This run uses the ASAP7 PDK with modified .lib files. The gates' delay, capacitance and power values were changed, so the results differ from those of the original ASAP7. The other PDK files (.lef, .gds, wire RC) are unchanged.

### config.mk
export PLATFORM = asap7
export DESIGN_NAME = msdap_alu
export DESIGN_NICKNAME = d
export VERILOG_FILES = /design/src/rtl/msdap_alu.sv
export SDC_FILE = /design/constraint.sdc
export NUM_CORES = 1
export LEC_CHECK = 0
export ABC_AREA = 1
export BUFFER_PORTS_ARGS = -buffer_cell BUFx4_ASAP7_75t_R
export CELL_PAD_IN_SITES_DETAIL_PLACEMENT = 2
export CELL_PAD_IN_SITES_GLOBAL_PLACEMENT = 2
export CORE_MARGIN = 2
export CORE_UTILIZATION = 38
export CORNER = WC
export DETAILED_ROUTE_END_ITERATION = 8
export PLACE_DENSITY_LB_ADDON = 0.1
export SLEW_MARGIN = 10
export SYNTH_ARGS = -nofsm -noshare
export SYNTH_HDL_FRONTEND = slang
export SYNTH_SLANG_ARGS = --single-unit
export TNS_END_PERCENT = 30
export WC_NLDM_LIB_FILES = /design/modified/asap7sc7p5t_AO_RVT_SS_nldm_211120.lib /design/modified/asap7sc7p5t_INVBUF_RVT_SS_nldm_220122.lib /design/modified/asap7sc7p5t_OA_RVT_SS_nldm_211120.lib /design/modified/asap7sc7p5t_SIMPLE_RVT_SS_nldm_211120.lib /design/modified/asap7sc7p5t_SEQ_RVT_SS_nldm_220123.lib
### constraint.sdc
# times in ps, capacitances in fF
create_clock -name SCLK -period 450 [get_ports SCLK]
set_clock_uncertainty 15 [all_clocks]
set_input_delay 90 -clock SCLK [delete_from_list [all_inputs] [get_ports SCLK]]
set_output_delay 90 -clock SCLK [all_outputs]
set_load 5 [all_outputs]
### src/rtl/msdap_alu.sv
// MSDAP filter compute stage: shift-add FIR over 16 coefficient groups, result strobed to P2S.
// Define MSDAP_ALU_OVF_EN to add the sticky signed-overflow output OVF.
module msdap_alu (
  input  logic        SCLK,
  input  logic        CLR,
  input  logic        START,
  input  logic [7:0]  WPTR,
  output logic [3:0]  RADDR,
  input  logic [9:0]  RDATA,
  output logic [8:0]  CADDR,
  input  logic [8:0]  CDATA,
  output logic [7:0]  DADDR,
  input  logic [15:0] DDATA,
  output logic [39:0] PDATAOUT,
  output logic        LOAD,
  output logic        BUSY
`ifdef MSDAP_ALU_OVF_EN
  ,
  output logic        OVF
`endif
);

  typedef enum logic [2:0] {
    S_IDLE, S_RJ, S_LOADRJ, S_COEF, S_DRAIN, S_SHIFT, S_DONE
  } state_t;

  state_t      r_state;
  logic [7:0]  r_wptr;
  logic [39:0] r_acc;
  logic [8:0]  r_cp;
  logic [3:0]  r_u;
  logic [8:0]  r_nsamp;
  logic [9:0]  r_rem;
  logic        r_drain;
  logic        r_v1, r_v2, r_v3;
  logic        r_s2, r_s3;
  logic [7:0]  r_daddr;
  logic [39:0] r_pdata;
  logic        r_load;
  logic        r_busy;

  logic [39:0] w_x40, w_term, w_sum, w_shift;

  // Pipeline: CADDR (cycle t) -> CDATA/DADDR calc (t+1) -> DADDR out (t+2) -> DDATA accumulate (t+3).
  // The last term therefore lands in SHIFT, which adds and halves in one step.
  always_comb begin
    w_x40   = {{8{DDATA[15]}}, DDATA, 16'h0000};
    w_term  = '0;
    if (r_v3) w_term = r_s3 ? -w_x40 : w_x40;
    w_sum   = r_acc + w_term;
    w_shift = {w_sum[39], w_sum[39:1]};
  end

  always_ff @(posedge SCLK) begin
    if (CLR) begin
      r_state <= S_IDLE;
      r_wptr  <= '0;
      r_acc   <= '0;
      r_cp    <= '0;
      r_u     <= '0;
      r_nsamp <= '0;
      r_rem   <= '0;
      r_drain <= 1'b0;
      r_v1    <= 1'b0;
      r_v2    <= 1'b0;
      r_v3    <= 1'b0;
      r_s2    <= 1'b0;
      r_s3    <= 1'b0;
      r_daddr <= '0;
      r_pdata <= '0;
      r_load  <= 1'b0;
      r_busy  <= 1'b0;
    end else begin
      r_load <= 1'b0;
      r_acc  <= w_sum;
      r_v1   <= (r_state == S_COEF);
      r_v3   <= r_v2;
      r_s3   <= r_s2;
      if (r_v1) begin
        r_daddr <= r_wptr - CDATA[7:0];
        r_s2    <= CDATA[8];
        // Delays reaching before the first sample since CLR contribute nothing.
        r_v2    <= ({1'b0, CDATA[7:0]} < r_nsamp);
      end else begin
        r_v2 <= 1'b0;
      end

      unique case (r_state)
        S_IDLE: begin
          if (START) begin
            r_wptr  <= WPTR;
            r_acc   <= '0;
            r_cp    <= '0;
            r_u     <= '0;
            r_nsamp <= (r_nsamp == 9'd256) ? r_nsamp : r_nsamp + 9'd1;
            r_busy  <= 1'b1;
            r_state <= S_RJ;
          end
        end
        S_RJ: r_state <= S_LOADRJ;
        S_LOADRJ: begin
          r_rem   <= RDATA;
          r_drain <= 1'b0;
          r_state <= (RDATA != '0) ? S_COEF : S_DRAIN;
        end
        S_COEF: begin
          r_cp  <= r_cp + 9'd1;
          r_rem <= r_rem - 10'd1;
          if (r_rem == 10'd1) r_state <= S_DRAIN;
        end
        S_DRAIN: begin
          r_drain <= 1'b1;
          if (r_drain) r_state <= S_SHIFT;
        end
        S_SHIFT: begin
          r_acc <= w_shift;
          r_u   <= r_u + 4'd1;
          if (r_u == 4'd15) begin
            r_pdata <= w_shift;
            r_load  <= 1'b1;
            r_busy  <= 1'b0;
            r_state <= S_DONE;
          end else begin
            r_state <= S_RJ;
          end
        end
        S_DONE: r_state <= S_IDLE;
        default: r_state <= S_IDLE;
      endcase
    end
  end

`ifdef MSDAP_ALU_OVF_EN
  logic r_ovf;
  logic w_ovf;

  always_comb begin
    w_ovf = r_v3 && (r_acc[39] == w_term[39]) && (w_sum[39] != r_acc[39]);
  end

  always_ff @(posedge SCLK) begin
    if (CLR) begin
      r_ovf <= 1'b0;
    end else if (r_state == S_IDLE && START) begin
      r_ovf <= 1'b0;
    end else if (w_ovf) begin
      r_ovf <= 1'b1;
    end
  end

  assign OVF = r_ovf;
`endif

  assign RADDR    = r_u;
  assign CADDR    = r_cp;
  assign DADDR    = r_daddr;
  assign PDATAOUT = r_pdata;
  assign LOAD     = r_load;
  assign BUSY     = r_busy;

endmodule

### asap7_excerpts/config.mk
# Some lines of asap7/config.mk
# A value set with ?= is a default, which the design's own settings replace.
export DONT_USE_CELLS          = *x1p*_ASAP7* *xp*_ASAP7*
export DONT_USE_CELLS          += SDF* ICG*
export IO_PLACER_H             ?= M4
export IO_PLACER_V             ?= M5
export PLACE_DENSITY ?= 0.60
export MIN_ROUTING_LAYER       ?= M2
export MIN_CLK_ROUTING_LAYER   ?= M4
export MAX_ROUTING_LAYER       ?= M7
### asap7_excerpts/tech.lef
# Some lines of asap7/lef/asap7_tech_1x_201209.lef
LAYER M1
  TYPE ROUTING ;
  DIRECTION VERTICAL ;
  PITCH 0.036 ;
  WIDTH 0.018 ;
END M1
LAYER M2
  TYPE ROUTING ;
  DIRECTION HORIZONTAL ;
  WIDTH 0.018 ;
  PITCH 0.045 0.036 ;
END M2
LAYER M3
  TYPE ROUTING ;
  DIRECTION VERTICAL ;
  PITCH 0.036 ;
  WIDTH 0.018 ;
END M3
LAYER M4
  TYPE ROUTING ;
  DIRECTION HORIZONTAL ;
  PITCH 0.048 ;
  WIDTH 0.024 ;
END M4
LAYER M5
  TYPE ROUTING ;
  DIRECTION VERTICAL ;
  PITCH 0.048 ;
  WIDTH 0.024 ;
END M5
LAYER M6
  TYPE ROUTING ;
  DIRECTION HORIZONTAL ;
  PITCH 0.064 ;
  WIDTH 0.032 ;
END M6
LAYER M7
  TYPE ROUTING ;
  DIRECTION VERTICAL ;
  PITCH 0.064 ;
  WIDTH 0.032 ;
  TYPE ROUTING ;
  DIRECTION VERTICAL ;
END M7
# Some lines of asap7/lef/asap7sc7p5t_28_R_1x_220121a.lef
SITE asap7sc7p5t
  CLASS CORE ;
  SIZE 0.054 BY 0.270 ;
END asap7sc7p5t
### asap7_excerpts/setRC.tcl
# Some lines of asap7/setRC.tcl
# kohm/um and fF/um, for estimates until the routed wires are extracted.
set_layer_rc -layer M2 -resistance 4.62311E-02 -capacitance 1.84542E-01
set_layer_rc -layer M3 -resistance 3.63251E-02 -capacitance 1.53955E-01
set_layer_rc -layer M4 -resistance 2.03083E-02 -capacitance 1.89434E-01
set_layer_rc -layer M5 -resistance 1.93005E-02 -capacitance 1.71593E-01
set_layer_rc -layer M6 -resistance 1.18619E-02 -capacitance 1.76146E-01
set_layer_rc -layer M7 -resistance 1.25311E-02 -capacitance 1.47030E-01
set_wire_rc -signal -resistance 3.23151E-02 -capacitance 1.73323E-01
set_wire_rc -clock -resistance 5.13971E-02 -capacitance 1.44549E-01
### asap7_excerpts/modified/cells.lib
/* Modified .lib (not the original ASAP7 values) */
/* An excerpt, not the whole library; the values are the modified ones that the flow read. It holds,
   for a selection of cell families, the type with the most total area after synthesis of run 1. It
   also covers part of the worst setup path after synthesis of run 1. Delay tables are given for
   some arcs of that path, cut to the rows and columns near its slews and loads. Where several
   tables fit an arc's edges, the slowest sets its delay; tables that set no delay on this path are
   left out. The other tables are samples, cut to their first index points. Units and nominal
   conditions, the same in each file, are given once. Other cells, attributes and tables are
   omitted. */
/* /design/modified/asap7sc7p5t_AO_RVT_SS_nldm_211120.lib (modified) */
library (asap7sc7p5t_AO_RVT_SS_nldm_211120) {
  delay_model : table_lookup;
  capacitive_load_unit (1,ff);
  leakage_power_unit : "1pW";
  time_unit : "1ps";
  voltage_unit : "1V";
  input_threshold_pct_fall : 50;
  input_threshold_pct_rise : 50;
  nom_voltage : 0.63;
  output_threshold_pct_fall : 50;
  output_threshold_pct_rise : 50;
  slew_lower_threshold_pct_fall : 10;
  slew_lower_threshold_pct_rise : 10;
  slew_upper_threshold_pct_fall : 90;
  slew_upper_threshold_pct_rise : 90;
  lu_table_template (delay_template_7x7_x1) {
    variable_1 : input_net_transition;
    variable_2 : total_output_net_capacitance;
  }
  power_lut_template (power_template_7x7_x1) {
    variable_1 : input_transition_time;
    variable_2 : total_output_net_capacitance;
  }
  cell (AOI21x1_ASAP7_75t_R) {
    area : 0.11664;
    leakage_power () {
      value : 4322.96;
    }
    pin (Y) {
      direction : output;
      function : "(!A1 * !B) + (!A2 * !B)";
      timing () {
        related_pin : "A2";
        timing_sense : negative_unate;
        timing_type : combinational;
        cell_fall (delay_template_7x7_x1) {
          index_1 ("5, 10");
          index_2 ("2.88, 5.76");
          values ( \
            "14.8458, 24.0358", \
            "15.8616, 25.0483" \
          );
        }
      }
      internal_power () {
        related_pin : "B";
        when : "(!A1 * !A2)";
        rise_power (power_template_7x7_x1) {
          index_1 ("5, 10");
          index_2 ("0.36, 0.72, 1.44");
          values ( \
            "0.218711, 0.221389, 0.223994", \
            "0.214941, 0.216362, 0.220048" \
          );
        }
      }
    }
    pin (A1) {
      direction : input;
      capacitance : 0.772088;
      rise_capacitance : 0.765607;
      fall_capacitance : 0.772088;
    }
    pin (A2) {
      direction : input;
      capacitance : 0.664014;
      rise_capacitance : 0.664014;
      fall_capacitance : 0.662327;
    }
    pin (B) {
      direction : input;
      capacitance : 0.799762;
      rise_capacitance : 0.799762;
      fall_capacitance : 0.79818;
    }
  }
}
/* /design/modified/asap7sc7p5t_INVBUF_RVT_SS_nldm_220122.lib (modified) */
library (asap7sc7p5t_INVBUF_RVT_SS_nldm_211120) {
  lu_table_template (delay_template_7x7_x1) {
    variable_1 : input_net_transition;
    variable_2 : total_output_net_capacitance;
  }
  cell (BUFx2_ASAP7_75t_R) {
    area : 0.0729;
    leakage_power () {
      value : 3338.04;
    }
    pin (Y) {
      direction : output;
      function : "A";
    }
    pin (A) {
      direction : input;
      capacitance : 0.34442;
      rise_capacitance : 0.34442;
      fall_capacitance : 0.344335;
    }
  }
  cell (BUFx6f_ASAP7_75t_R) {
    area : 0.1458;
    pin (Y) {
      direction : output;
      function : "A";
      timing () {
        related_pin : "A";
        timing_sense : positive_unate;
        timing_type : combinational;
        cell_fall (delay_template_7x7_x1) {
          index_1 ("5, 10, 20, 40");
          index_2 ("2.88, 5.76, 11.52");
          values ( \
            "19.4508, 22.2578, 26.933", \
            "21.0198, 23.7738, 28.4082", \
            "23.9108, 26.7198, 31.4056", \
            "29.6217, 32.4498, 37.1111" \
          );
        }
      }
    }
    pin (A) {
      direction : input;
      capacitance : 0.761083;
      rise_capacitance : 0.761083;
      fall_capacitance : 0.760254;
    }
  }
  cell (INVx1_ASAP7_75t_R) {
    area : 0.04374;
    leakage_power () {
      value : 1279.96;
    }
    pin (Y) {
      direction : output;
      function : "!A";
      timing () {
        related_pin : "A";
        timing_sense : negative_unate;
        timing_type : combinational;
        cell_rise (delay_template_7x7_x1) {
          index_1 ("10, 20");
          index_2 ("1.44, 2.88, 5.76");
          values ( \
            "10.0193, 15.6716, 26.9014", \
            "12.2176, 17.8825, 29.0991" \
          );
        }
      }
    }
    pin (A) {
      direction : input;
      capacitance : 0.503526;
      rise_capacitance : 0.503526;
      fall_capacitance : 0.502957;
    }
  }
}
/* /design/modified/asap7sc7p5t_OA_RVT_SS_nldm_211120.lib (modified) */
library (asap7sc7p5t_OA_RVT_SS_nldm_211120) {
  lu_table_template (delay_template_7x7_x1) {
    variable_1 : input_net_transition;
    variable_2 : total_output_net_capacitance;
  }
  cell (OA21x2_ASAP7_75t_R) {
    area : 0.10206;
    leakage_power () {
      value : 3793.43;
    }
    pin (Y) {
      direction : output;
      function : "(A1 * B) + (A2 * B)";
      timing () {
        related_pin : "A1";
        timing_sense : positive_unate;
        timing_type : combinational;
        cell_rise (delay_template_7x7_x1) {
          index_1 ("5, 10, 20");
          index_2 ("1.44, 2.88");
          values ( \
            "27.1776, 32.3995", \
            "28.5556, 33.7847", \
            "31.6626, 36.8669" \
          );
        }
      }
    }
    pin (A1) {
      direction : input;
      capacitance : 0.477095;
      rise_capacitance : 0.472748;
      fall_capacitance : 0.477095;
    }
    pin (A2) {
      direction : input;
      capacitance : 0.504919;
      rise_capacitance : 0.504919;
      fall_capacitance : 0.504195;
    }
    pin (B) {
      direction : input;
      capacitance : 0.494395;
      rise_capacitance : 0.494395;
      fall_capacitance : 0.488759;
    }
  }
}
/* /design/modified/asap7sc7p5t_SIMPLE_RVT_SS_nldm_211120.lib (modified) */
library (asap7sc7p5t_SIMPLE_RVT_SS_nldm_211120) {
  lu_table_template (delay_template_7x7_x1) {
    variable_1 : input_net_transition;
    variable_2 : total_output_net_capacitance;
  }
  power_lut_template (power_template_7x7_x1) {
    variable_1 : input_transition_time;
    variable_2 : total_output_net_capacitance;
  }
  cell (AND2x2_ASAP7_75t_R) {
    area : 0.08748;
    leakage_power () {
      value : 2913.41;
    }
    pin (Y) {
      direction : output;
      function : "(A * B)";
      timing () {
        related_pin : "A";
        timing_sense : positive_unate;
        timing_type : combinational;
        cell_rise (delay_template_7x7_x1) {
          index_1 ("5, 10, 20");
          index_2 ("1.44, 2.88");
          values ( \
            "29.1815, 35.0328", \
            "30.6521, 36.5004", \
            "33.3536, 39.1837" \
          );
        }
      }
    }
    pin (A) {
      direction : input;
      capacitance : 0.389322;
      rise_capacitance : 0.389322;
      fall_capacitance : 0.380324;
    }
    pin (B) {
      direction : input;
      capacitance : 0.426638;
      rise_capacitance : 0.426203;
      fall_capacitance : 0.426638;
    }
  }
  cell (FAx1_ASAP7_75t_R) {
    area : 0.20412;
    leakage_power () {
      value : 3391.4;
    }
    pin (CON) {
      direction : output;
      function : "(!A * !B) + (!A * !CI) + (!B * !CI)";
      timing () {
        related_pin : "A";
        timing_sense : negative_unate;
        timing_type : combinational;
        cell_rise (delay_template_7x7_x1) {
          index_1 ("5, 10");
          index_2 ("0.72, 1.44, 2.88");
          values ( \
            "17.7047, 23.3686, 34.6013", \
            "18.7389, 24.4201, 35.6797" \
          );
        }
      }
    }
    pin (SN) {
      direction : output;
      function : "(A * B * !CI) + (A * !B * CI) + (!A * B * CI) + (!A * !B * !CI)";
    }
    pin (A) {
      direction : input;
      capacitance : 1.19381;
      rise_capacitance : 1.19381;
      fall_capacitance : 1.19147;
    }
    pin (B) {
      direction : input;
      capacitance : 1.30624;
      rise_capacitance : 1.30551;
      fall_capacitance : 1.30624;
    }
    pin (CI) {
      direction : input;
      capacitance : 0.991231;
      rise_capacitance : 0.987965;
      fall_capacitance : 0.991231;
    }
  }
  cell (NAND2x1_ASAP7_75t_R) {
    area : 0.08748;
    leakage_power () {
      value : 1305.47;
    }
    pin (Y) {
      direction : output;
      function : "(!A) + (!B)";
    }
    pin (A) {
      direction : input;
      capacitance : 0.739919;
      rise_capacitance : 0.739919;
      fall_capacitance : 0.713936;
    }
    pin (B) {
      direction : input;
      capacitance : 0.739555;
      rise_capacitance : 0.739482;
      fall_capacitance : 0.739555;
    }
  }
  cell (NAND2x2_ASAP7_75t_R) {
    area : 0.1458;
    pin (Y) {
      direction : output;
      function : "(!A) + (!B)";
      timing () {
        related_pin : "B";
        timing_sense : negative_unate;
        timing_type : combinational;
        cell_fall (delay_template_7x7_x1) {
          index_1 ("20, 40");
          index_2 ("1.44, 2.88");
          values ( \
            "11.2156, 14.1739", \
            "14.411, 18.5179" \
          );
        }
      }
    }
    pin (A) {
      direction : input;
      capacitance : 1.43298;
      rise_capacitance : 1.43298;
      fall_capacitance : 1.38426;
    }
    pin (B) {
      direction : input;
      capacitance : 1.52876;
      rise_capacitance : 1.52876;
      fall_capacitance : 1.52691;
    }
  }
  cell (NOR2x1_ASAP7_75t_R) {
    area : 0.08748;
    leakage_power () {
      value : 2907.94;
    }
    pin (Y) {
      direction : output;
      function : "(!A * !B)";
      timing () {
        related_pin : "B";
        timing_sense : negative_unate;
        timing_type : combinational;
        cell_fall (delay_template_7x7_x1) {
          index_1 ("5, 10, 20, 40");
          index_2 ("0.72, 1.44");
          values ( \
            "7.13538, 9.74561", \
            "8.30235, 10.9155", \
            "10.8215, 13.4967", \
            "14.4184, 18.0612" \
          );
        }
      }
      internal_power () {
        related_pin : "B";
        rise_power (power_template_7x7_x1) {
          index_1 ("5, 10, 20");
          index_2 ("0.72, 1.44, 2.88");
          values ( \
            "0.186226, 0.188936, 0.190424", \
            "0.181232, 0.184484, 0.187203", \
            "0.177205, 0.179849, 0.183909" \
          );
        }
      }
    }
    pin (A) {
      direction : input;
      capacitance : 0.911999;
      rise_capacitance : 0.885699;
      fall_capacitance : 0.911999;
    }
    pin (B) {
      direction : input;
      capacitance : 0.926984;
      rise_capacitance : 0.926984;
      fall_capacitance : 0.925313;
    }
  }
  cell (OR3x1_ASAP7_75t_R) {
    area : 0.08748;
    leakage_power () {
      value : 2307.34;
    }
    pin (Y) {
      direction : output;
      function : "(A) + (B) + (C)";
      timing () {
        related_pin : "A";
        timing_sense : positive_unate;
        timing_type : combinational;
        cell_rise (delay_template_7x7_x1) {
          index_1 ("5, 10, 20");
          index_2 ("0.72, 1.44, 2.88");
          values ( \
            "15.7857, 19.7847, 27.4478", \
            "17.2167, 21.2355, 28.9346", \
            "20.0706, 24.0681, 31.6797" \
          );
        }
      }
    }
    pin (A) {
      direction : input;
      capacitance : 0.417376;
      rise_capacitance : 0.417376;
      fall_capacitance : 0.416814;
    }
    pin (B) {
      direction : input;
      capacitance : 0.388286;
      rise_capacitance : 0.383275;
      fall_capacitance : 0.388286;
    }
    pin (C) {
      direction : input;
      capacitance : 0.388682;
      rise_capacitance : 0.381892;
      fall_capacitance : 0.388682;
    }
  }
  cell (XOR2x1_ASAP7_75t_R) {
    area : 0.17496;
    pin (Y) {
      direction : output;
      function : "(A * !B) + (!A * B)";
      timing () {
        related_pin : "A";
        timing_sense : positive_unate;
        timing_type : combinational;
        when : "!B";
        cell_rise (delay_template_7x7_x1) {
          index_1 ("5, 10, 20");
          index_2 ("1.44, 2.88");
          values ( \
            "17.2795, 22.8356", \
            "18.3194, 23.8724", \
            "20.3692, 25.9009" \
          );
        }
      }
    }
    pin (A) {
      direction : input;
      capacitance : 1.12606;
      rise_capacitance : 1.12606;
      fall_capacitance : 1.11302;
    }
    pin (B) {
      direction : input;
      capacitance : 1.13222;
      rise_capacitance : 1.13222;
      fall_capacitance : 1.0951;
    }
  }
  cell (XOR2x2_ASAP7_75t_R) {
    area : 0.16038;
    leakage_power () {
      value : 4443.57;
    }
    pin (Y) {
      direction : output;
      function : "(A * !B) + (!A * B)";
    }
    pin (A) {
      direction : input;
      capacitance : 0.677804;
      rise_capacitance : 0.626806;
      fall_capacitance : 0.677804;
    }
    pin (B) {
      direction : input;
      capacitance : 0.720925;
      rise_capacitance : 0.720925;
      fall_capacitance : 0.714522;
    }
  }
}
/* /design/modified/asap7sc7p5t_SEQ_RVT_SS_nldm_220123.lib (modified) */
library (asap7sc7p5t_SEQ_RVT_SS_nldm_220123) {
  lu_table_template (delay_template_7x7) {
    variable_1 : input_net_transition;
    variable_2 : total_output_net_capacitance;
  }
  power_lut_template (passive_power_template_7x1) {
    variable_1 : input_transition_time;
  }
  cell (DFFHQNx1_ASAP7_75t_R) {
    area : 0.2916;
    leakage_power () {
      value : 6737.23;
    }
    pin (QN) {
      direction : output;
      function : "IQN";
      timing () {
        related_pin : "CLK";
        timing_sense : non_unate;
        timing_type : rising_edge;
        cell_rise (delay_template_7x7) {
          index_1 ("5, 10, 20");
          index_2 ("0.72, 1.44, 2.88");
          values ( \
            "48.9144, 54.3396, 63.2232", \
            "50.1974, 55.6189, 64.5067", \
            "52.8103, 58.2284, 67.1128" \
          );
        }
      }
    }
    pin (CLK) {
      direction : input;
      capacitance : 0.294781;
      rise_capacitance : 0.294734;
      fall_capacitance : 0.294781;
      internal_power () {
        when : "(!D * !QN)";
        fall_power (passive_power_template_7x1) {
          index_1 ("5, 10");
          values ( \
            "0.397146, 0.395295" \
          );
        }
      }
    }
    pin (D) {
      direction : input;
      capacitance : 0.346319;
      rise_capacitance : 0.346319;
      fall_capacitance : 0.342314;
    }
    ff (IQN,IQNN) {
      clocked_on : "CLK";
      next_state : "!D";
    }
  }
}
The following results are with the modified .lib, not the original.
# --- The excerpt's cells in the synthesized netlist of run 1 ---
synth_cell_usage:
  columns: ["lib_cell", "n", "area_um2"]
  rows:
  - ["DFFHQNx1", 137, 39.949]
  - ["AOI21x1", 118, 13.764]
  - ["NOR2x1", 136, 11.897]
  - ["INVx1", 239, 10.454]
  - ["NAND2x1", 80, 6.998]
  - ["OA21x2", 63, 6.430]
  - ["XOR2x2", 39, 6.255]
  - ["BUFx2", 70, 5.103]
  - ["AND2x2", 28, 2.449]
  - ["FAx1", 7, 1.429]
  - ["BUFx6f", 8, 1.166]
  - ["NAND2x2", 8, 1.166]
  - ["OR3x1", 6, 0.525]
  - ["XOR2x1", 3, 0.525]
  - ["other types (27)", 204, 25.282]
  - ["all cells", 1146, 133.392]

# --- Cell delays on the worst setup path before layout of run 1 ---
# Ideal clock, no wire load.
synth_path_start:
  path_type: "input -> register"
  input_arrival_ps: 90.0
synth_arcs:
  columns: ["lib_cell", "pins", "edges", "input_slew_ps", "fanout", "load_cap_fF", "arc_delay_ps"]
  rows:
  - ["BUFx6f", "A to Y", "fall to fall", 0.0, 4, 3.51, 18.5]
  - ["NOR2x1", "A to Y", "fall to rise", 11.0, 2, 2.27, 18.1]
  - ["NAND2x2", "B to Y", "rise to fall", 27.2, 1, 1.87, 13.4]
  - ["NOR2x2", "B to Y", "fall to rise", 14.4, 5, 3.83, 16.1]
  - ["AOI21x1", "A1 to Y", "rise to fall", 24.3, 2, 1.70, 15.9]
  - ["INVx2", "A to Y", "fall to rise", 19.1, 2, 1.33, 8.4]
  - ["AOI21x1", "A2 to Y", "rise to fall", 9.1, 6, 4.09, 19.5]
  - ["BUFx6f", "A to Y", "fall to fall", 33.2, 10, 6.35, 31.0]
  - ["INVx1", "A to Y", "fall to rise", 15.2, 2, 1.85, 12.8]
  - ["NOR2x1", "B to Y", "rise to fall", 18.8, 2, 1.01, 11.6]
  - ["AO21x1", "B to Y", "fall to fall", 14.9, 2, 1.18, 26.7]
  - ["AO21x1", "A1 to Y", "fall to fall", 14.4, 1, 0.40, 22.1]
  - ["AO21x1", "B to Y", "fall to fall", 8.9, 1, 0.91, 24.5]
  - ["NOR2x1", "A to Y", "fall to rise", 12.5, 1, 1.13, 13.3]
  - ["XOR2x1", "A to Y", "rise to rise", 16.8, 3, 1.92, 21.6]
  - ["AO21x1", "A1 to Y", "rise to rise", 22.9, 1, 0.76, 21.3]
  - ["BUFx6f", "A to Y", "rise to rise", 13.3, 1, 0.35, 16.8]
synth_path_end:
  t_arrival_ps: 401.4
  required_ps: 416.3
  path_slack_ps: 14.8

The following results are with the modified .lib, not the original.
==> reports/qor.csv, run 1 <==
metric,value,unit
hold_buffers,0,
synthCells,1146,
setup_violations,0,
ant_nets,0,
grt_pass1_wl,4770,µm
rows,68,
avgViaCountPerCell,6.444,
seq_area_frac_synth,29.95,%
synth-adder-area-share,1.170,%
synth-seq-cells,137,
synthXorXnorAreaFrac,6.438,%
p_per_area,5054,nW/µm²
clock_latency,87,ps
clock-root-buffer,BUFx4,
cts_setup_buffers,0,
start_util,39.00,%
track_usage,7.236,%
cap_violations,0,
fin_crit_sh,92.76,%
max_freq,2.396,GHz
syn_area,133.4,µm²
syn_nets,1199,
drc,0,
die_area,516.9,µm²
detailed_place_hpwl,2469,µm
end_kind,register,
nets,1309,
synth_compound_area_share,26.23,%
drive_gt1_share,30.58,%
place_ws,-20.49,ps
hp-class,in -> reg,
die_h,22.74,µm
clkSinkCount,137,
die-width,22.74,µm
critPathArrivalTime,473,ps
drt_iter0_markers,121,
critPathBufInv,3,
synth.distinct_cells,41,
gp_congestion,0.5397,
worst_slew_pin_slew,136.2,ps
worst_slack,32.59,ps
ios,109,
drv_slew,0,
htreeDepth,4,
clk_pin_slew,16,ps
max_slew_margin,57.43,%
overflow,0,
rsz0062_at_grt,false,
tritoncts,done,
leakagePower,4.304,µW
io_buffers,108,
timing.critical_path.mode_cell,AOI21x1,
wl_per_cell,2.152,µm
criticalPathCategory,reg -> reg,
finalHoldViolCount,0,
yosysWarnings,1,
syn_avg_cell_area,0.1164,µm²
crit_fanout,17,
drtPass1Iterations,3,
wl_m3,1472,µm
outcome,"finished, final reports clean",
grt_max_degree,31,
syn_to_final_growth,17.95,%
wl_m4,185,µm
cp_slowest_cell,DFFHQNx1,
drt-total-wl,3024,µm
synthSimpleGateAreaFrac,22.67,%
grt_pass1_vias,9263,
m2_length,1292,µm
setup_tns,0,ps
worstPathCellList,BUFx6f -> AOI21x1 -> AOI21x1 -> NAND3x1 -> BUFx6f -> AOI21x1 -> NAND2x1 -> AOI21x1 -> AOI21x1 -> INVx1 -> NAND3x1 -> AND2x2 -> NAND2x1 -> NAND2x1 -> AO21x1,
core,342.0,µm²
worstPathRequired,506,ps
numCtsBuffers,17,
cp-start-kind,register,
diodes,0,
crit_family,simple AND/OR/NAND/NOR gates,
fill_cells,2289,
cp_slowest_stage_delay,65,ps
vias,9054,
cts_buffer_depth,2,
cts_resized,0,
fin_crit,417.4,ps
synth_comb_area_leader,compound AO/OA/AOI/OAI gates,
ir_worst_vdd,2.067,mV
cell usage after synthesis:
cell | count | area share (%)
OR3x1 | 6 | 0.39
OAI21x1 | 11 | 0.96
AND2x2 | 28 | 1.8
NAND2x2 | 8 | 0.87
XNOR2x1 | 3 | 0.39
OR4x1 | 5 | 0.38
INVx1 | 239 | 7.8
NAND3x1 | 22 | 2.6
FAx1 | 7 | 1.1
AOI22x1 | 24 | 2.6
AO22x1 | 31 | 3.0
AND5x1 | 3 | 0.26
XOR2x1 | 3 | 0.39
NOR2x2 | 5 | 0.55
NAND2x1 | 80 | 5.2
XOR2x2 | 39 | 4.7
OAI22x1 | 2 | 0.22
AND4x1 | 1 | 0.077
AO21x1 | 33 | 2.2
AND2x4 | 1 | 0.11
OR2x2 | 2 | 0.13
AOI21x1 | 118 | 10
OA211x2 | 12 | 1.0
NOR2x1 | 136 | 8.9
AO31x2 | 1 | 0.17
AND3x1 | 14 | 0.92
MAJx2 | 1 | 0.098
BUFx5 | 2 | 0.17
BUFx6f | 8 | 0.87
OA21x2 | 63 | 4.8
BUFx2 | 70 | 3.8
AOI211x1 | 2 | 0.26
INVx2 | 2 | 0.087
NOR3x1 | 2 | 0.24
OR5x1 | 1 | 0.087
OA22x2 | 4 | 0.44
BUFx3 | 10 | 0.66
BUFx4f | 1 | 0.087
XNOR2x2 | 8 | 0.96
AOI221x1 | 1 | 0.15
DFFHQNx1 | 137 | 30
flip-flops by register name, indices dropped and copies added, names as in the netlist:
register	flops
r_state	3
r_rem	10
r_acc	39
RADDR	4
r_s3	1
r_s2	1
r_nsamp	9
r_v1	1
CADDR	9
r_drain	1
DADDR	8
r_wptr	8
r_v3	1
BUSY	1
r_v2	1
PDATAOUT	39
LOAD	1
area by class of cell:
| type | count | area, µm² | area share, % |
|---|---|---|---|
| clock buffers | 26 | 5.278 | 3.355 |
| clock inverters | 6 | 0.3791 | 0.2409 |
| inverters | 241 | 10.57 | 6.719 |
| multi-input cells | 677 | 75.38 | 47.91 |
| flip-flops and latches | 137 | 39.95 | 25.39 |
| well taps | 136 | 3.966 | 2.521 |
| repair buffers | 182 | 21.81 | 13.86 |
stage by stage:
step | cell area [µm²] | util [%] | hold WS, ps | instances | power (µW)
after CTS | 157.3 | 46.00 | 17.74 | 1405 | 802.9
after detailed placement | 151.7 | 44.34 | 33.48 | 1373 | 527.0
after floorplan | 133.4 | - | 32.32 | 1146 | 476.2
after global placement | 151.7 | 44.34 | 32.73 | 1373 | 525.7
final | 157.3 | 46.00 | 22.76 | 1405 | 795.1
after global routing | 157.3 | 46.00 | 15.15 | 1405 | 823.6
placed cells by master (no fill, tap or decap), drive strengths merged, types with 6 or more instances in the layout:
cell    Yosys  layout
NAND2      88      88
INV       241     247
FA          7       7
XNOR2      11      11
AND3       14      14
DFFHQN    137     137
AND2       29      29
NOR2      141     141
BUF        91     208
OA211      12      12
OAI21      11      11
NAND3      22      22
AOI21     118     118
OR3         6       6
AOI22      24      24
AO22       31      31
AO21       33      33
OA21       63      63
XOR2       42      42
metal layers:
| metal | share of wire [%] | GRT usage, % |
|---|---|---|
| M2 | 43 | 16.00 |
| M3 | 49 | 14.83 |
| M4 | 6.1 | 2.639 |
| M5 | 2.4 | 1.609 |
| M6 | 0 | 0 |
| M7 | 0 | 0 |
logic make-up (layout without fill, tap and decap cells):
group,count (synthesis),count (layout)
and+or+nand+nor,314,314
xor gates and xnor gates,53,53
buffers and inverters,332,455
DFF,137,137
adders and majority gates,8,8
AOI/OAI and AO/OA,302,302
worst paths after layout:
kind	startpoint	endpoint	slack, ps	cells after the start
worst min register to register	r_s2$_SDFFE_PP0P_	r_s3$_SDFF_PP0_	32	1
worst max register to register	r_s3$_SDFF_PP0_	PDATAOUT[30]$_SDFFE_PP0P_	33	15
worst min-delay path	RDATA[0]	r_rem[0]$_SDFFE_PP0P_	23	3
worst max-delay path	r_s3$_SDFF_PP0_	PDATAOUT[30]$_SDFFE_PP0P_	33	15
worst reg2reg max path: stages, from the launching register on:
cell	delay, ps
DFFHQNx1	65
BUFx6f	39
AOI21x1	22
AOI21x1	15
NAND3x1	21
BUFx6f	23
AOI21x1	12
NAND2x1	16
AOI21x1	16
AOI21x1	17
INVx1	12
NAND3x1	28
AND2x2	43
NAND2x1	21
NAND2x1	18
AO21x1	19
power breakdown:
group	internal (µW)	switching, µW
clock	190	86.0
combinational	102	111
sequential	285	15.8
Power figures use the tool's default switching activity.
==> run 2, diff against run 1 <==
- ABC_AREA: 1 -> default
- CORE_UTILIZATION: 38 -> 39
The following results are with the modified .lib, not the original.
==> run 2 against run 1 <==
Net effect:
- the flow now finishes with violations (setup timing)
- via count rose by 14%
- critical path type unchanged
- sequential power about the same
- global-route usage grew 0.99 points
- count of clock-buffer cells in the layout unchanged
- routed wire length up 16%
- fmax shrank 22%
- highest routed layer unchanged
- core utilization is 2.5 points higher
==> reports/qor.csv, run 2 <==
metric,value,unit,change
synth.distinct_cells,41,,unchanged
mostFrequentLayoutCells,"DFFHQNx1 (136), BUFx6f (135), INVx1 (126)",,"was INVx1 (239), DFFHQNx1 (137), NOR2x1 (136)"
worst_slack,-87.68,ps,was 32.59 ps
io_buffers,108,,unchanged
wl_per_cell,2.516,µm,was 2.152 µm
syn_avg_cell_area,0.1204,µm²,was 0.1164 µm²
violations,setup timing,,
tritoncts,done,,unchanged
drc,0,,unchanged
multi_input_area,79.14,µm²,was 75.38 µm²
place_ws,-180.6,ps,was -20.49 ps
ant_nets,0,,unchanged
syn_nets,1176,,"was 1,199"
drtPass1Iterations,4,,was 3
worst_slew_pin_slew,111.9,ps,was 136.2 ps
avgViaCountPerCell,7.412,,was 6.444
synth_top_area_share,29.55,%,was 29.95%
setup_tns,-1709,ps,was 0 ps
critPathArrivalTime,602,ps,was 473 ps
core,340.1,µm²,was 342.0 µm²
total_power,754.8,µW,was 795.1 µW
clock_latency,87,ps,about the same
synth-seq-cells,137,,unchanged
max_slew_margin,65.03,%,was 57.43%
yosys_most_used_dff,DFFHQNx1,,unchanged
clkSinkCount,137,,unchanged
clk_pin_slew,14,ps,was 16 ps
ff_latch_area,39.96,µm²,was 39.95 µm²
place_inst,1349,,"was 1,373"
start_util,39.75,%,was 39.00%
diodes,0,,unchanged
rsz0062_at_grt,true,,was false
grt_pass1_wl,5458,µm,was 4770 µm
drv_slew,0,,unchanged
vias,10310,,"was 9,054"
crit_fanout,7,,was 17
die_area,511.6,µm²,was 516.9 µm²
seq_area_frac_synth,29.55,%,was 29.95%
criticalPathCategory,reg -> reg,,unchanged
gp_congestion,0.5541,,was 0.5397
numCtsBuffers,17,,unchanged
ios,109,,unchanged
yosysWarnings,1,,unchanged
syn_to_final_growth,21.88,%,was 17.95%
end_kind,register,,unchanged
clock-root-buffer,BUFx4,,unchanged
track_usage,8.227,%,was 7.236%
detailed_place_hpwl,2633,µm,was 2469 µm
synthCells,1123,,"was 1,146"
drt-total-wl,3500,µm,was 3024 µm
cap_violations,0,,unchanged
die-width,22.62,µm,was 22.74 µm
htreeDepth,4,,unchanged
syn_area,135.2,µm²,was 133.4 µm²
r2r_start,r_v3$_SDFF_PP0_,,was r_s3$_SDFF_PP0_
leakagePower,4.866,µW,was 4.304 µW
ys_top_cells_by_count,"DFFHQNx1 (137), BUFx2 (128), INVx1 (128), AO21x1 (75), AND2x2 (70)",,"was INVx1 (239), DFFHQNx1 (137), NOR2x1 (136), AOI21x1 (118), NAND2x1 (80)"
crit_start,r_v3$_SDFF_PP0_,,was r_s3$_SDFF_PP0_
final_common_cell,DFFHQNx1,,was INVx1
cts_buffer_depth,2,,unchanged
drive_gt1_share,44.30,%,was 30.58%
grt_max_degree,68,,was 31
rows,68,,unchanged
cp-start-kind,register,,unchanged
drt_iter0_markers,195,,was 121
fin_crit_sh,119.5,%,was 92.76%
die_h,22.62,µm,was 22.74 µm
hp-class,reg -> reg,,was in -> reg
holdCritStartpoint,r_v2$_SDFF_PP0_,,was RDATA[0]
fin_crit,537.7,ps,was 417.4 ps
nets,1299,,"was 1,309"
overflow,0,,unchanged
yosysMostFrequentCell,DFFHQNx1,,was INVx1
netlist_top_cells_area,"DFFHQNx1 (30%), BUFx2 (6.9%), OA211x2 (5.1%)",,"was DFFHQNx1 (30%), AOI21x1 (10%), NOR2x1 (8.9%)"
async_flop_share,0,%,unchanged
worstPathRequired,514,ps,was 506 ps
grt_pass1_vias,10115,,"was 9,263"
synth_area_leader_cell,DFFHQNx1,,unchanged
p_per_area,4581,nW/µm²,was 5054 nW/µm²
outcome,finished with violations,,"was finished, final reports clean"
max_freq,1.860,GHz,was 2.396 GHz
fill_cells,2177,,"was 2,289"
holdWs,34.03,ps,was 22.76 ps
ir_worst_vdd,1.677,mV,was 2.067 mV
finalHoldViolCount,0,,unchanged
setup_violations,32,,was 0
final_cells,1391,,"was 1,405"
hold_buffers,0,,unchanged
## run 2: cell types whose count changed after synthesis, sizes merged, moves of 28 or more
cell	previous run	this run
INV	241	128
OR3	6	50
XOR2	42	9
OR4	5	33
AOI21	118	17
NOR2	141	30
AO21	33	75
BUF	91	141
OA211	12	59
NAND2	88	49
AND2	29	71
## run 2: repair_timing
item / CTS / global route
setup endpoints to repair: 32 / 33
pin swaps: 38 / 15
cloned: 2 / 0
gates resized for setup: 19 / 0
setup buffers: 11 / 1
## run 2: path summary, 6_finish.rpt
kind	to	slack (ps)	cells after the start
hold / removal	r_v3$_SDFF_PP0_	34	1
hold reg to reg	r_v3$_SDFF_PP0_	34	1
setup reg to reg	PDATAOUT[38]$_SDFFE_PP0P_	-88	12
setup / recovery	PDATAOUT[38]$_SDFFE_PP0P_	-88	12
## run 2: power by group
group          internal, µW  switching [µW]
clock                   159            78.9
sequential              283            15.6
combinational           109             104
## run 2: per-layer routing
layer	vias up	GRT usage [%]	wire, µm
M7	-	0	0
M6	0	0	0
M3	325	17.31	1760
M5	0	1.713	85
M4	87	2.305	193
M1	4069	-	-
M2	5829	18.34	1461
## run 2: critical path: stages, from the launching register on
cell,delay [ps]
DFFHQNx2,73
BUFx6f,32
OR3x1,36
AO21x1,24
AND4x2,32
OR4x1,58
OR3x1,42
OAI21x1,30
AND4x1,51
OR3x1,35
AO21x1,27
XNOR2x2,32
OA211x2,41
## run 2: cell families (layout without fill, tap and decap cells)
logic type | Yosys count | after routing | synth area share (%)
AOI/OAI and AO/OA | 313 | 313 | 27.25
xor gates and xnor gates | 41 | 41 | 4.896
adders and majority gates | 18 | 18 | 2.125
buffers and inverters | 269 | 401 | 12.08
DFF | 137 | 137 | 29.55
and+or+nand+nor | 345 | 345 | 24.09
## run 2: through the flow
step	util [%]	cell area [µm²]
2_1_floorplan	-	136.1
3_3_place_gp	46.29	157.4
3_5_place_dp	46.29	157.4
4_1_cts	48.41	164.6
5_1_grt	48.45	164.8
6_report	48.45	164.8
## run 2: area by class of cell
type	count	share of cell area, %
Multi-Input combinational cell	717	48.03
Sequential cell	137	24.25
Timing Repair Buffer	245	19.08
Inverter	128	3.416
Clock buffer	26	2.743
Tap cell	136	2.407
Clock inverter	2	0.07079
